===== config.mk =====
export PLATFORM = asap7
export DESIGN_NAME = decoded_word_uart_framer
export DESIGN_NICKNAME = d
export VERILOG_FILES = /design/src/rtl/rx_readout_pkg.sv /design/src/rtl/word_fifo.sv /design/src/rtl/decoded_word_uart_framer.sv
export SDC_FILE = /design/constraint.sdc
export NUM_CORES = 1
export LEC_CHECK = 0
export BUFFER_PORTS_ARGS = -buffer_cell BUFx4_ASAP7_75t_R
export CORE_ASPECT_RATIO = 0.7
export CORE_MARGIN = 2
export CORE_UTILIZATION = 56
export CORNER = TC
export DETAILED_ROUTE_END_ITERATION = 8
export PLACE_DENSITY = 0.78
export SETUP_SLACK_MARGIN = 50.0
export SLEW_MARGIN = 20
export SYNTH_ARGS = -nofsm -noshare
export SYNTH_HDL_FRONTEND = slang
export SYNTH_SLANG_ARGS = --single-unit

===== constraint.sdc =====
# times in ps, capacitances in fF
create_clock -name CLOCK_50 -period 380 [get_ports CLOCK_50]
set_clock_uncertainty 5 [all_clocks]
set_input_delay 57 -clock CLOCK_50 [delete_from_list [all_inputs] [get_ports CLOCK_50]]
set_output_delay 57 -clock CLOCK_50 [all_outputs]
set_load 1 [all_outputs]

===== src/rtl/rx_readout_pkg.sv =====
// Shared types for the receiver readout stage: framer states and frame geometry.
package rx_readout_pkg;

    typedef enum logic [3:0] {
        IDLE, LOAD, SYNC, SEQ, D3, D2, D1, D0, CHK, GAP
    } framer_state_t;

    localparam int FRAME_BYTES = 7;

    // Byte state that follows a given byte state; the checksum closes the frame.
    function automatic framer_state_t next_byte_state(input framer_state_t s);
        case (s)
            SYNC:    return SEQ;
            SEQ:     return D3;
            D3:      return D2;
            D2:      return D1;
            D1:      return D0;
            D0:      return CHK;
            default: return IDLE;
        endcase
    endfunction

endpackage


===== src/rtl/word_fifo.sv =====
// Synchronous word FIFO with first-word-fall-through read data and a registered fill level.
module word_fifo #(
    parameter int WIDTH = 32,
    parameter int DEPTH = 8
) (
    input  logic                       clk,
    input  logic                       reset_n,
    input  logic                       push,
    input  logic [WIDTH-1:0]           push_data,
    input  logic                       pop,
    output logic [WIDTH-1:0]           pop_data,
    output logic                       full,
    output logic                       empty,
    output logic [$clog2(DEPTH):0]     level
);
    localparam int AW = $clog2(DEPTH);

    logic [WIDTH-1:0] mem [DEPTH];
    logic [AW-1:0]    wr_ptr_reg;
    logic [AW-1:0]    rd_ptr_reg;
    logic [AW:0]      level_reg;
    logic             do_push;
    logic             do_pop;

    assign full     = (level_reg == (AW+1)'(DEPTH));
    assign empty    = (level_reg == '0);
    assign level    = level_reg;
    assign pop_data = mem[rd_ptr_reg];

    // A pop in the same cycle frees the slot, so a push into a full FIFO is still accepted.
    assign do_pop  = pop & ~empty;
    assign do_push = push & (~full | do_pop);

    always_ff @(posedge clk) begin
        if (do_push) begin
            mem[wr_ptr_reg] <= push_data;
        end
    end

    always_ff @(posedge clk) begin
        if (!reset_n) begin
            wr_ptr_reg <= '0;
            rd_ptr_reg <= '0;
            level_reg  <= '0;
        end else begin
            if (do_push) wr_ptr_reg <= wr_ptr_reg + 1'b1;
            if (do_pop)  rd_ptr_reg <= rd_ptr_reg + 1'b1;
            case ({do_push, do_pop})
                2'b10:   level_reg <= level_reg + 1'b1;
                2'b01:   level_reg <= level_reg - 1'b1;
                default: level_reg <= level_reg;
            endcase
        end
    end

endmodule


===== src/rtl/decoded_word_uart_framer.sv =====
// Buffers decoded words and streams each one to the UART as a 7-byte frame
// (sync, sequence, data MSB first, XOR checksum) over a valid/ready handshake.
module decoded_word_uart_framer
    import rx_readout_pkg::*;
#(
    parameter int          FIFO_DEPTH = 8,
    parameter int          GAP_CYCLES = 10,
    parameter logic [7:0]  SYNC_BYTE  = 8'hA5
) (
    input  logic                           CLOCK_50,
    input  logic                           reset_n,
    input  logic [31:0]                    buffer,
    input  logic                           buffer_valid,
    input  logic                           tx_data_ready,
    output logic [7:0]                     tx_data,
    output logic                           tx_data_valid,
    output logic [$clog2(FIFO_DEPTH):0]    fifo_level,
    output logic                           overflow,
    output logic                           frame_busy
);
    localparam int GW = $clog2(GAP_CYCLES + 2);

    logic           valid_prev_reg;
    logic           capture_push;
    logic           fifo_pop;
    logic           fifo_full;
    logic           fifo_empty;
    logic [31:0]    fifo_data;
    logic           overflow_reg;
    logic           accept;

    framer_state_t  state_reg, state_next;
    framer_state_t  ret_state_reg, ret_state_next;
    logic [GW-1:0]  gap_cnt_reg, gap_cnt_next;
    logic [7:0]     seq_reg, seq_next;
    logic [7:0]     chk_reg, chk_next;
    logic [31:0]    word_reg, word_next;
    logic [7:0]     tx_data_reg, tx_data_next;
    logic           tx_valid_reg, tx_valid_next;

    assign capture_push = buffer_valid & ~valid_prev_reg;
    assign accept       = tx_valid_reg & tx_data_ready;

    word_fifo #(.WIDTH(32), .DEPTH(FIFO_DEPTH)) u_fifo (
        .clk       (CLOCK_50),
        .reset_n   (reset_n),
        .push      (capture_push),
        .push_data (buffer),
        .pop       (fifo_pop),
        .pop_data  (fifo_data),
        .full      (fifo_full),
        .empty     (fifo_empty),
        .level     (fifo_level)
    );

    always_comb begin
        state_next     = state_reg;
        ret_state_next = ret_state_reg;
        gap_cnt_next   = gap_cnt_reg;
        seq_next       = seq_reg;
        chk_next       = chk_reg;
        word_next      = word_reg;
        fifo_pop       = 1'b0;
        case (state_reg)
            IDLE: begin
                if (!fifo_empty) begin
                    fifo_pop   = 1'b1;
                    word_next  = fifo_data;
                    state_next = LOAD;
                end
            end
            LOAD: begin
                chk_next   = seq_reg ^ word_reg[31:24] ^ word_reg[23:16]
                           ^ word_reg[15:8] ^ word_reg[7:0];
                state_next = SYNC;
            end
            GAP: begin
                if (gap_cnt_reg == GW'(GAP_CYCLES - 1)) begin
                    state_next = ret_state_reg;
                end else begin
                    gap_cnt_next = gap_cnt_reg + 1'b1;
                end
            end
            default: begin
                if (accept) begin
                    if (state_reg == CHK) seq_next = seq_reg + 8'd1;
                    if (GAP_CYCLES > 0) begin
                        state_next     = GAP;
                        ret_state_next = next_byte_state(state_reg);
                        gap_cnt_next   = '0;
                    end else begin
                        state_next = next_byte_state(state_reg);
                    end
                end
            end
        endcase

        // Output byte follows the state being entered, so tx_data holds steady under backpressure.
        tx_valid_next = state_next inside {SYNC, SEQ, D3, D2, D1, D0, CHK};
        case (state_next)
            SYNC:    tx_data_next = SYNC_BYTE;
            SEQ:     tx_data_next = seq_reg;
            D3:      tx_data_next = word_reg[31:24];
            D2:      tx_data_next = word_reg[23:16];
            D1:      tx_data_next = word_reg[15:8];
            D0:      tx_data_next = word_reg[7:0];
            CHK:     tx_data_next = chk_reg;
            default: tx_data_next = 8'h00;
        endcase
    end

    always_ff @(posedge CLOCK_50) begin
        if (!reset_n) begin
            valid_prev_reg <= 1'b0;
            overflow_reg   <= 1'b0;
            state_reg      <= IDLE;
            ret_state_reg  <= IDLE;
            gap_cnt_reg    <= '0;
            seq_reg        <= 8'h00;
            chk_reg        <= 8'h00;
            word_reg       <= 32'h0;
            tx_data_reg    <= 8'h00;
            tx_valid_reg   <= 1'b0;
        end else begin
            valid_prev_reg <= buffer_valid;
            if (capture_push && fifo_full && !fifo_pop) overflow_reg <= 1'b1;
            state_reg      <= state_next;
            ret_state_reg  <= ret_state_next;
            gap_cnt_reg    <= gap_cnt_next;
            seq_reg        <= seq_next;
            chk_reg        <= chk_next;
            word_reg       <= word_next;
            tx_data_reg    <= tx_data_next;
            tx_valid_reg   <= tx_valid_next;
        end
    end

    assign tx_data       = tx_data_reg;
    assign tx_data_valid = tx_valid_reg;
    assign overflow      = overflow_reg;
    assign frame_busy    = (state_reg != IDLE);

endmodule

==> results of run 1 <==
==> what timing repair did <==
action / in CTS / in global routing
setup buffers: 4 / 31
cloned: 1 / 33
hold endpoints to repair: 215 / 7
hold buffers: 32 / 1
endpoints found under the setup margin: 201 / 223
pin swaps: 3 / 22
gates resized for setup: 23 / 187
==> per-layer routing <==
layer  track usage [%]  vias to the layer above  share of wire (%)
M1                   -                     6228                  -
M2               22.45                     8883                 39
M3               17.29                     1203                 46
M4               1.933                       92                 14
M5              0.8668                        2                1.7
M6                   0                        0              0.019
M7                   0                        -                  0
==> tightest hold or removal path, delay by kind of cell <==
kind	cells	cell delay, ps
buf+inv	2	43
compound gates	1	21
==> power groups by stage <==
stage | Sequential [W] | Clock (W) | Combinational (W)
3_3_place_gp | 0.00182 | 0 | 0.00171
6_report | 0.00181 | 0.000767 | 0.00186
4_1_cts | 0.00179 | 0.000766 | 0.00175
2_1_floorplan | 0.00179 | 0 | 0.00158
3_5_place_dp | 0.00183 | 0 | 0.00173
5_1_grt | 0.00182 | 0.000797 | 0.00193
==> cell families after synthesis <==
family,after synthesis,share of synthesized area [%]
AND/OR/NAND/NOR,574,22.04
AO/OA/AOI/OAI,541,23.62
flip-flops,337,42.34
buffers and inverters,331,9.058
XOR/XNOR,40,2.764
adder cells (fa/ha/maj),2,0.1759
==> metrics by stage <==
stage | setup TNS [ps] | area [sq um]
2_1_floorplan | -21.72 | 232.3
3_3_place_gp | 0 | 235.0
3_5_place_dp | 0 | 235.0
4_1_cts | 0 | 245.8
5_1_grt | 0 | 262.5
6_report | 0 | 262.5
==> path summary, 6_finish.rpt <==
check	to	slack, ps	depth (start not counted)
setup reg to reg	u_fifo.mem[5][14]	21	9
hold / removal	u_fifo.mem[1][11]	11	3
hold reg to reg	ret_state_reg[3]	64	2
setup / recovery	u_fifo.mem[5][14]	21	9
==> Yosys cell counts <==
master | number | area [sq um]
AOI221x1_ASAP7_75t_R | 2 | 0.4082
NAND2x1_ASAP7_75t_R | 161 | 14.08
NAND2x2_ASAP7_75t_R | 1 | 0.1458
XNOR2x2_ASAP7_75t_R | 36 | 5.774
AO32x1_ASAP7_75t_R | 2 | 0.2333
OA211x2_ASAP7_75t_R | 184 | 21.46
OA21x2_ASAP7_75t_R | 32 | 3.266
AND4x1_ASAP7_75t_R | 7 | 0.7144
AND3x2_ASAP7_75t_R | 1 | 0.1021
AO21x1_ASAP7_75t_R | 267 | 23.36
OA31x2_ASAP7_75t_R | 1 | 0.2187
AND4x2_ASAP7_75t_R | 2 | 0.2333
FAx1_ASAP7_75t_R | 2 | 0.4082
NAND3x2_ASAP7_75t_R | 1 | 0.2916
OAI22x1_ASAP7_75t_R | 3 | 0.4374
AND2x2_ASAP7_75t_R | 21 | 1.837
AO221x1_ASAP7_75t_R | 1 | 0.1458
NOR2x1_ASAP7_75t_R | 260 | 22.74
NOR2x2_ASAP7_75t_R | 2 | 0.2916
AND2x4_ASAP7_75t_R | 1 | 0.1458
BUFx2_ASAP7_75t_R | 83 | 6.051
OR5x2_ASAP7_75t_R | 2 | 0.2624
XOR2x2_ASAP7_75t_R | 4 | 0.6415
BUFx3_ASAP7_75t_R | 26 | 2.274
OAI21x1_ASAP7_75t_R | 8 | 0.9331
AND5x1_ASAP7_75t_R | 1 | 0.1166
BUFx6f_ASAP7_75t_R | 16 | 2.333
INVx2_ASAP7_75t_R | 3 | 0.1750
AO221x2_ASAP7_75t_R | 1 | 0.1604
OR4x2_ASAP7_75t_R | 2 | 0.2333
AND3x1_ASAP7_75t_R | 20 | 1.750
OR3x1_ASAP7_75t_R | 83 | 7.261
BUFx4f_ASAP7_75t_R | 9 | 1.050
OR2x6_ASAP7_75t_R | 1 | 0.1750
DFFHQNx1_ASAP7_75t_R | 337 | 98.27
INVx1_ASAP7_75t_R | 191 | 8.354
BUFx12f_ASAP7_75t_R | 3 | 0.7873
AOI21x1_ASAP7_75t_R | 9 | 1.050
AO21x2_ASAP7_75t_R | 31 | 3.164
OR2x2_ASAP7_75t_R | 3 | 0.2624
OR4x1_ASAP7_75t_R | 5 | 0.5103
==> cell type report <==
cell class                      instances  area [sq um]
Inverter                              194         8.558
Fill cell                            1903         143.4
Timing Repair Buffer                  206         25.97
Clock buffer                           31         7.421
Multi-Input combinational cell       1161         118.6
Sequential cell                       337         98.30
Clock inverter                          1        0.1021
Tap cell                              124         3.616
==> results.md, run 1 <==
Place:
- Routability-driven placement finished with a final weighted congestion of 0.5594.
- Detailed placement finished with a half-perimeter wire length of 2851 um.
- Including well taps, the total number of placed cells is 1,920.
- The post-placement worst setup slack is 4.051 ps.
- The total of buffers placed on input and output ports is 50.

Job:
- The tool flagged a number of max-cap violations equal to 0.

Critical path:
- The maximum fanout along the worst path is 8.
- STA classifies the critical path endpoint as a flop.
- The timing startpoint of the critical path is state_reg[2].
- Among cell families on the critical path, the largest total delay comes from simple AND/OR/NAND/NOR gates.
- The largest stage delay on the critical path is 65 ps.
- For the worst setup path, the data required time is 448 ps.
- The critical path class is reg -> reg.
- The critical path data arrival time is 427 ps.
- The number of buffers and inverters on the critical path is 2.
- The critical register-to-register path startpoint is state_reg[2].
- Traced cell by cell, the critical path runs through AND4x2 -> OR5x2 -> NAND3x2 -> NOR2x2 -> AND3x4 -> BUFx6f -> BUFx12f -> NOR2x1 -> AO21x1.
- STA classifies the critical path startpoint as a flop.
- On the critical path, the stage with the largest delay is an instance of OR5x2_ASAP7_75t_R.

Route:
- Before antenna repair, the detailed router went through 6 iterations.
- The count of nets left with antenna violations once routing finished came out at 0.
- The wire length on M3 is 2376 um.
- For this run, design rule violations remaining after detail routing come to 0.
- The total detailed-routing wirelength is 5190 um.
- The via density per instance is 7.988.
- The first-iteration detailed-routing DRC count is 491.
- The post-detailed-route wirelength per cell is 2.527 um.
- The routed layout has 16,410 vias.
- The M2 routed wirelength after detailed routing is 1999 um.
- Wire segments on M4 add up to 722 um in the final route.

Synth:
- The post-synthesis net count is 1,863.
- Counting flops and latches in the post-synthesis netlist gives 337.
- The warning count from the yosys run is 1.
- The post-synthesis instance area is 232.1 sq um.
- Synthesis produced 1,825 cells.
- The average instance in the mapped netlist occupies 0.1272 sq um.
- The number of distinct library cell variants in the gate-level netlist after synthesis is 41.
- The register area share after synthesis is 42.34%.

Global route:
- The combined global-route utilization of all metal layers is 8.787%.
- Entering global routing, the biggest net connects 74 pins.
- The total global routing overflow is 0.
- The via count of the first global-routing pass came to 13,730.
- The first-pass GRT wire length is 6992 um.

CTS:
- No sink is reached through more buffers than the 3 on the longest clock path.
- The later pin in the worst-skew pair is clocked with a latency of 91 ps.
- The level count of the clock H-tree is 1.
- The clock sink count is 337.
- After clock tree synthesis, the clock-pin slew on the worst setup and hold paths is 21 ps.
- The cell at the root of the clock tree is BUFx8_ASAP7_75t_R.
- TritonCTS built the clock tree.
- In this run, CTS created clock tree buffers numbering 18.

STA:
- Measured against its own limit, the worst slew margin works out to 54.02%.
- The final critical path takes up 94.53% of the cycle.
- The worst path in the final design needs a cycle of 359.2 ps, including I/O delays and setup.
- Setup repair after global routing could not meet its margin everywhere.
- Setup slack on the critical path of the routed design comes to 20.77 ps.
- The final-report setup violation count is 0.
- Hold timing on the final database bottoms out at a slack of 11.35 ps.
- The max-slew violation count is 0.
- Static timing analysis puts the maximum clock frequency at 2.784 GHz.
- The final count of hold timing violations is 0.
- At the pin with the least slew margin, the transition time is 147.2 ps.

Cells and area:
- Compared with the post-synthesis result, the final layout area differs by 13.10%.
- In the final design database the tool counted 1,956 nets.
- The register with the most flip-flops in the layout has 256 of them.
- Cells with a size suffix above 1 make up 34.09% of the layout.
- The library cell used most frequently in the layout, excluding fill and tap cells, is DFFHQNx1_ASAP7_75t_R.
- Leaving out fill and tap cells, the most frequent cells in the layout are 336 x DFFHQNx1_ASAP7_75t_R, 265 x AO21x1_ASAP7_75t_R, 190 x INVx1_ASAP7_75t_R.
- The antenna diode count is 0.
- The finished layout holds 2,054 standard cells, fillers aside.
- The post-layout utilization of the core is 64.68%.

Worst hold path:
- The min-delay analysis places its worst path in the category in -> reg.
- The start point of the worst min-delay path is buffer[11].

Power and ir drop:
- For this design the total switching power over the nets is 0.001433 W.
- The power density normalized to cell area is 16,890 mW/mm^2.
- The design draws 0.004433 W.
- The proportion of power drawn by the clock network is 17.3%.
- Net switching is 32.33% of the power.
- The sequential power share is 40.8%.
- The leakage power summed over all cells is 262.7 nW.
- The internal portion of the total power is 0.002999 W.
- The share of total power in combinational logic is 41.9%.
- The worst voltage drop across the vdd grid is 0.005271 V.

Floorplan:
- After floorplanning, the core was sized to cover 405.9 sq um.
- The total die area is 595.9 sq um.
- The die outline height is 21.03 um.
- The die span in x is 28.33 um.
- After floorplanning, the core was divided into 62 placement rows.
- The effective utilization at floorplan is 57.19%.
- The count of boundary I/O pins is 51.

Run status:
- The run finished with clean final reports.
Power figures use the tool's default switching activity.
==> run 2: changes to the inputs <==
--- a/config.mk
+++ b/config.mk
@@ -5,11 +5,13 @@
 export SDC_FILE = /design/constraint.sdc
 export NUM_CORES = 1
 export LEC_CHECK = 0
+export ABC_AREA = 1
 export BUFFER_PORTS_ARGS = -buffer_cell BUFx4_ASAP7_75t_R
 export CORE_ASPECT_RATIO = 0.7
 export CORE_MARGIN = 2
 export CORE_UTILIZATION = 56
 export CORNER = TC
+export CTS_CLUSTER_DIAMETER = 20
 export DETAILED_ROUTE_END_ITERATION = 8
 export PLACE_DENSITY = 0.78
 export SETUP_SLACK_MARGIN = 50.0
==> run 2 against run 1 <==
Compared with the run above:
- core utilization shrank 1.3 points
- clock-buffer cell count shrank 4
- via count down 5.5%
- synthesized area shrank 3.9%
- largest power group is now sequential cells
==> results.md, run 2 <==
Route:
- The detailed-router iteration count before antenna repair is 6 (unchanged).
- The total number of vias was 15,510 (-5.5%).
- The wire length on M3 was 2255 um (-5.1%).
- The post-route DRC violation count is 0 (unchanged).
- The routed length on M4 came to 602 um (-17%).
- The via density per instance is 8.261 (+3.4%).
- The M2 routed wirelength after detailed routing is 1944 um (-2.8%).
- The first-iteration detailed-routing DRC count is 442 (-10%).
- The number of nets with antenna violations after routing came to 0 (unchanged).
- The post-detailed-route wirelength per cell is 2.621 um (+3.7%).
- The total detailed-routing wirelength is 4919 um (-5.2%).

Synth:
- The post-synthesis net count was 1,710 (-8.2%).
- The area share of the largest cell type after synthesis is 44.04% (+1.7 points).
- In the synthesized netlist the dominant register cell turns out to be DFFHQNx1_ASAP7_75t_R.
- The number of instances in the synthesized netlist came to 1,672 (-8.4%).
- The number of distinct library cell variants in the gate-level netlist after synthesis is 30 (-27%).
- Sorting the synthesized cells by how often they occur yields 410 x AO21x1_ASAP7_75t_R, 337 x DFFHQNx1_ASAP7_75t_R, 323 x NOR2x1_ASAP7_75t_R.
- The largest total area in the synthesized netlist belongs to DFFHQNx1_ASAP7_75t_R.
- The post-synthesis instance area is 223.1 sq um (-3.9%).
- In the post-synthesis netlist, the biggest area contributors are DFFHQNx1_ASAP7_75t_R 44%, AO21x1_ASAP7_75t_R 16%, NOR2x1_ASAP7_75t_R 13%.
- The most frequent cell after synthesis is AO21x1_ASAP7_75t_R.
- The register bit count reported by yosys is 337 (unchanged).
- The register area share after synthesis is 44.04% (+1.7 points).
- The share of flip-flops with an asynchronous set or reset is 0% (unchanged).
- The mean area per synthesized cell is 0.1335 sq um (+4.9%).
- The warning count from the yosys run is 1 (unchanged).

Global route:
- The total global routing overflow is 0 (unchanged).
- The via count of the first global-routing pass came to 13,230 (-3.6%).
- The first-pass GRT wire length was 7052 um (+0.86%).
- The combined global-route utilization of all metal layers is 9.199% (+0.41 points).
- The maximum number of pins on one net before global-route repair was 63 (-15%).

Cells and area:
- The final cell count without fillers is 1,877 (-8.6%).
- The most common library cell in the layout ignoring fill and taps is AO21x1_ASAP7_75t_R.
- The final-layout fill cell count is 1,863 (-2.1%).
- The flip-flop count of the largest register, all copies and words added is 256 (unchanged).
- Relative to the synthesized area, the layout overhead comes to 11.17%.
- The antenna diode count is 0 (unchanged).
- The multi-input combinational cell area is 114.8 sq um (-3.1%).
- The sequential cell area in the final layout came to 98.33 sq um (about the same).
- The post-layout net count was 1,784 (-8.8%).
- The ratio of cells with drive above 1 in the final layout is 23.19% (-11 points).
- The top cell types in the final layout, fill and taps aside, are 408 x AO21x1_ASAP7_75t_R, 334 x DFFHQNx1_ASAP7_75t_R, 294 x NOR2x1_ASAP7_75t_R.

Power and ir drop:
- The worst voltage drop across the vdd grid was 0.007780 V (+48%).
- The power density normalized to cell area came to 16,570 mW/mm^2 (-1.9%).
- The post-layout total power came to 0.004111 W (-7.3%).
- The leakage power summed over all cells is 232.9 nW (-11%).

CTS:
- The number of clock buffers inserted by TritonCTS is 18 (unchanged).
- The insertion delay to the later sink of the worst-skew pair is 89 ps (about the same).
- TritonCTS built the clock tree.
- The level count of the clock H-tree was 1 (unchanged).
- The tree is rooted in a BUFx8_ASAP7_75t_R.
- The clock tree buffer depth is 3 (unchanged).
- The clock transition time at the flip-flop clock pins of the worst setup and hold paths is 19 ps (-2 ps).
- The clock sink count is 337 (unchanged).

Worst hold path:
- The start point of the worst min-delay path is buffer_valid.
- In this run the worst hold path is classified as in -> reg.

Critical path:
- The critical path data arrival time is 408 ps (-19 ps).
- The type of element capturing the critical path is a flop.
- The highest-delay cell along the critical path is DFFHQNx1_ASAP7_75t_R.
- The worst setup path is launched from a flop.
- The largest stage delay on the critical path is 66 ps (about the same).
- Traced cell by cell, the critical path runs through BUFx3 -> AND2x4 -> NAND2x2 -> NOR2x1 -> AOI21x1 -> NOR2x2 -> BUFx6f -> NAND3x2 -> OAI21x1 -> NOR2x1 -> AOI21x1.
- The maximum fanout along the worst path is 8 (unchanged).
- The critical register-to-register path startpoint is state_reg[1].
- By startpoint and endpoint, the worst setup path is classified as reg -> reg.
- In this run the worst setup path begins at state_reg[1].
- The data required time of the worst path is 456 ps (+8 ps).

STA:
- The slew at the pin with the worst max-slew slack is 132.0 ps (-15.13 ps).
- Setup repair after global routing could not meet its margin everywhere.
- The fraction of the cycle the final worst path needs came to 87.40% (-7.1 points).
- The post-route setup TNS is 0 ps (unchanged).
- The max-slew violation count is 0 (unchanged).
- The relative slew slack is 58.74% (+4.7 points).
- The highest achievable clock rate is 3.011 GHz (+8.2%).
- The final-report setup violation count is 0 (unchanged).
- The final critical path time including I/O delays and setup is 332.1 ps (-27.10 ps).
- The final worst slack is 47.88 ps (+27.10 ps).
- The final count of hold timing violations is 0 (unchanged).

Floorplan:
- The number of rows created at floorplan is 61 (-1.6%).
- The effective utilization at floorplan is 57.02% (-0.16 points).
- The count of boundary I/O pins is 51 (unchanged).
- The die span in x is 27.86 um (-1.7%).
- The die outline height came to 20.70 um (-1.6%).
- The core box area is 391.3 sq um (-3.6%).
- The total die area came to 576.7 sq um (-3.2%).

Place:
- The sum of net half-perimeters after detailed placement is 2852 um (about the same).
- The cell count after placement is 1,767 (-8.0%).
- The routability congestion estimate is 0.5662 (+1.2%).
- The total of buffers placed on input and output ports was 50 (unchanged).
- The post-placement worst setup slack was 29.54 ps (+25.48 ps).

Run status:
- The flow ran to the end, and the final reports show no timing, DRC or antenna violations.

Job:
- The max-capacitance violation count is 0 (unchanged).
run 2: final timing paths:
check,end,cells past startpoint,slack (ps)
worst max-delay path,tx_data[2],11,48
worst min-delay path,valid_prev_reg,3,9
worst max register to register,tx_data[2],11,48
worst min register to register,u_fifo.level[3],1,60
run 2: power by group:
part | internal [W] | switching, W
clock network | 0.000444 | 0.000362
registers | 0.00153 | 0.000202
logic | 0.000781 | 0.000796
run 2: cell type report:
| cell class | count | share of cell area (%) |
|---|---|---|
| inverters | 78 | 1.446 |
| clock inverters | 2 | 0.07053 |
| multi-input cells | 1137 | 46.29 |
| repair buffers | 174 | 7.958 |
| well taps | 122 | 1.434 |
| flip-flops and latches | 337 | 39.64 |
| clock buffers | 27 | 3.168 |
run 2: cells by family (layout without fill, tap and decap cells):
kind of cell / Yosys count / after routing / share of synthesized area [%]
AOI/OAI and AO/OA: 611 / 611 / 27.25
and+or+nand+nor: 489 / 490 / 20.22
DFF: 337 / 337 / 44.04
buffers and inverters: 199 / 281 / 5.867
xor gates and xnor gates: 34 / 34 / 2.444
adders and majority gates: 2 / 2 / 0.1829
run 2: critical path: cells and delay by family, from the launching register on:
| kind | cells | cell delay [ps] |
|---|---|---|
| buf+inv | 2 | 53 |
| simple gates | 6 | 136 |
| compound gates | 3 | 60 |
| flops | 1 | 66 |
run 2: per-layer routing:
| layer | up-vias | share of wire (%) | GRT usage, % |
|---|---|---|---|
| M4 | 89 | 12 | 1.590 |
| M2 | 8545 | 40 | 24.41 |
| M3 | 1039 | 46 | 17.52 |
| M1 | 5831 | - | - |
| M7 | - | 0 | 0 |
| M5 | 2 | 2.4 | 1.303 |
| M6 | 0 | 0 | 0 |
run 2: stage by stage:
stage	cell area (sq um)	hold WS (ps)	util, %
2_1_floorplan	223.5	57.63	-
4_1_cts	240.1	7.223	61.36
3_5_place_dp	227.8	60.65	58.22
5_1_grt	248.1	4.140	63.39
6_report	248.1	8.542	63.39
3_3_place_gp	227.8	59.64	58.22
run 2: repair_timing:
item	4_1_cts	5_1_grt
setup buffers	10	26
resized for setup	18	90
setup endpoints to repair	239	207
pin swaps	4	39
hold buffers	33	0
endpoints found under the hold margin	246	0
gates cloned	2	10
==> run 3: changes to the inputs <==
--- a/constraint.sdc
+++ b/constraint.sdc
@@ -3,4 +3,4 @@
 set_clock_uncertainty 5 [all_clocks]
 set_input_delay 57 -clock CLOCK_50 [delete_from_list [all_inputs] [get_ports CLOCK_50]]
 set_output_delay 57 -clock CLOCK_50 [all_outputs]
-set_load 1 [all_outputs]
+set_load 2 [all_outputs]
==> run 3 against run 2 <==
Compared with the run above:
- largest cell class unchanged
- hold slack lost 0.71 ps
- die area is the same
- global-route usage is essentially flat
- non-clock buffer count grew 6
- sequential power is essentially flat
- design area grew 0.12%
- the flow now finishes with violations (negative setup slack)
- register-to-register slack lost 65 ps
- clock-buffer cell count grew 2
- via count shrank 1.1%
==> results.md, run 3 (synthesized netlist as in run 2, its figures left out) <==
Critical path:
- By startpoint and endpoint, the worst setup path is classified as reg -> reg.
- In this design, the critical path's most frequently occurring cell is NOR2x2_ASAP7_75t_R.
- STA classifies the critical path startpoint as a flop.
- The maximum fanout along the worst path was 64 (+56).
- The highest-delay cell along the critical path is DFFHQNx1_ASAP7_75t_R.
- The count of buffer and inverter cells on the critical path came to 2 (unchanged).
- The data required time of the worst path is 454 ps (-2 ps).
- The critical path goes through NAND2x1 -> NOR2x2 -> INVx2 -> AO21x2 -> NOR2x2 -> AND3x2 -> BUFx24 -> NOR2x1 -> AO21x1.
- The type of element capturing the critical path is a flop.
- The top cell family by delay on the critical path is simple AND/OR/NAND/NOR gates.
- The largest stage delay on the critical path is 64 ps (-2 ps).
- The critical path data arrival time was 471 ps (+63 ps).

Global route:
- The first-pass GRT wire length is 7044 um (-0.11%).
- The maximum number of pins on one net before global-route repair is 66 (+4.8%).
- The via count of the first global-routing pass is 13,130 (-0.74%).
- The total global routing overflow is 0 (unchanged).
- The combined global-route utilization of all metal layers is 9.207% (about the same).

CTS:
- The cell at the root of the clock tree is BUFx8_ASAP7_75t_R.
- TritonCTS built the clock tree.
- The level count of the clock H-tree came to 1 (unchanged).
- The number of clock buffers inserted by TritonCTS is 18 (unchanged).
- The clock tree buffer depth is 3 (unchanged).
- The clock sink count is 337 (unchanged).
- The insertion delay to the later sink of the worst-skew pair came to 90 ps (about the same).
- The clock transition time at the flip-flop clock pins of the worst setup and hold paths was 18 ps (about the same).

Route:
- The detailed-router iteration count before antenna repair is 4 (-2).
- The post-detailed-route wirelength per cell was 2.541 um (-3.0%).
- The first-iteration detailed-routing DRC count is 392 (-11%).
- The number of nets with antenna violations after routing is 0 (unchanged).
- The via density per instance is 8.128 (-1.6%).
- The total detailed-routing wirelength is 4793 um (-2.6%).
- The post-route DRC violation count is 0 (unchanged).
- The total number of vias is 15,330 (-1.1%).

Place:
- The routability congestion estimate is 0.5549 (-2.0%).
- The total of buffers placed on input and output ports came to 50 (unchanged).
- The sum of net half-perimeters after detailed placement is 2798 um (-1.9%).

Power and ir drop:
- The leakage power summed over all cells is 233.9 nW (+0.43%).
- The post-layout total power is 0.004055 W (-1.4%).
- The worst voltage drop across the vdd grid is 0.006420 V (-17%).
- The power density normalized to cell area is 16,320 mW/mm^2 (-1.5%).

Floorplan:
- The die outline height is 20.70 um (unchanged).
- The total die area came to 576.7 sq um (unchanged).
- The die span in x was 27.86 um (unchanged).
- The core box area was 391.3 sq um (unchanged).
- The number of rows created at floorplan was 61 (unchanged).
- The effective utilization at floorplan was 57.02% (unchanged).
- The count of boundary I/O pins is 51 (unchanged).

STA:
- The final-layout worst hold slack is 7.836 ps (-0.7061 ps).
- The final-report setup violation count is 16 (+16).
- The fraction of the cycle the final worst path needs was 104.4% (+17 points).
- The final worst slack is -16.85 ps (-64.73 ps).
- The final critical path time including I/O delays and setup is 396.8 ps (+64.72 ps).
- The max-slew violation count is 0 (unchanged).
- Setup repair after global routing could not meet its margin everywhere.
- The slew at the pin with the worst max-slew slack came to 243.6 ps (+111.6 ps).
- The final count of hold timing violations is 0 (unchanged).
- The highest achievable clock rate came to 2.520 GHz (-16%).
- The relative slew slack is 23.86% (-35 points).

Worst hold path:
- The path class of the tightest hold or removal check is in -> reg.

Job:
- The max-capacitance violation count is 0 (unchanged).

Cells and area:
- The post-layout net count is 1,791 (+0.39%).
- The final-layout fill cell count is 1,843 (-1.1%).
- The flip-flop count of the largest register, all copies and words added is 256 (unchanged).
- The antenna diode count was 0 (unchanged).
- The ratio of cells with drive above 1 in the final layout came to 24.32% (+1.1 points).
- In the layout the commonest cells are 409 x AO21x1_ASAP7_75t_R, 333 x DFFHQNx1_ASAP7_75t_R, 287 x NOR2x1_ASAP7_75t_R.
- The post-layout utilization of the core is 63.47% (+0.078 points).
- Relative to the synthesized area, the layout overhead comes to 11.31%.
- The most common library cell in the layout ignoring fill and taps is AO21x1_ASAP7_75t_R.

Run status:
- The run finished, with violations left.
- The final reports fail on negative setup slack.
==> run 3: changes by cell type in the layout (fill, tap and decap cells not counted), sizes merged <==
cell | before | now
AO21 | 410 | 411
BUF | 201 | 209
==> run 3: report_power, final <==
group | total (W) | internal, W | switching [W]
registers | 0.00173 | 0.00153 | 0.000206
clock network | 0.000754 | 0.000397 | 0.000357
logic | 0.00157 | 0.000771 | 0.000796
total | 0.00405 | 0.00270 | 0.00136
==> run 3: worst register-to-register path, delay by kind of cell (launching register included) <==
family                 cells  stage delay (ps)
and+or+nand+nor            5              214
AOI/OAI and AO/OA          2               65
DFF                        1               64
buffers and inverters      2               40
==> run 3: stage by stage <==
stage / cells / worst slack [ps] / area (sq um) / TNS [ps]
3_5_place_dp: 1773 / 4.097 / 228.6 / 0
4_1_cts: 1852 / 48.14 / 241.0 / 0
6_report: 1886 / -16.85 / 248.4 / -151.4
5_1_grt: 1886 / -15.87 / 248.4 / -161.9
3_3_place_gp: 1773 / 7.829 / 228.6 / 0
2_1_floorplan: 1672 / 29.18 / 223.6 / 0
==> run 3: final cells by class <==
cell class,count,area [sq um],area share (%)
sequential,337,98.34,39.59
timing repair buffer,180,19.64,7.907
tap,122,3.558,1.432
clock buffer,29,7.232,2.911
multi-input combinational,1138,115.9,46.65
clock inverter,2,0.1458,0.05870
inverter,78,3.601,1.450
==> run 3: repair_timing <==
item / 4_1_cts / 5_1_grt
pin swaps: 9 / 20
gates cloned: 3 / 8
hold endpoints to repair: 236 / 0
gates resized for setup: 23 / 70
setup buffers: 12 / 26
endpoints found under the setup margin: 262 / 227
hold buffers: 33 / 0
==> run 3: per-layer routing <==
layer	vias up	track usage, %	wire length (um)
M7	-	0	0
M6	0	0	0
M5	0	1.331	101
M4	76	1.965	568
M3	1024	17.42	2204
M2	8386	24.20	1919
M1	5844	-	-
==> run 3: path summary, 6_finish.rpt <==
check,start,endpoint,slack [ps],depth (start not counted)
max,state_reg[0],u_fifo.mem[5][6],-17,9
max reg2reg,state_reg[0],u_fifo.mem[5][6],-17,9
min reg2reg,u_fifo.level[3],u_fifo.level[3],61,1
min,buffer_valid,valid_prev_reg,8,3
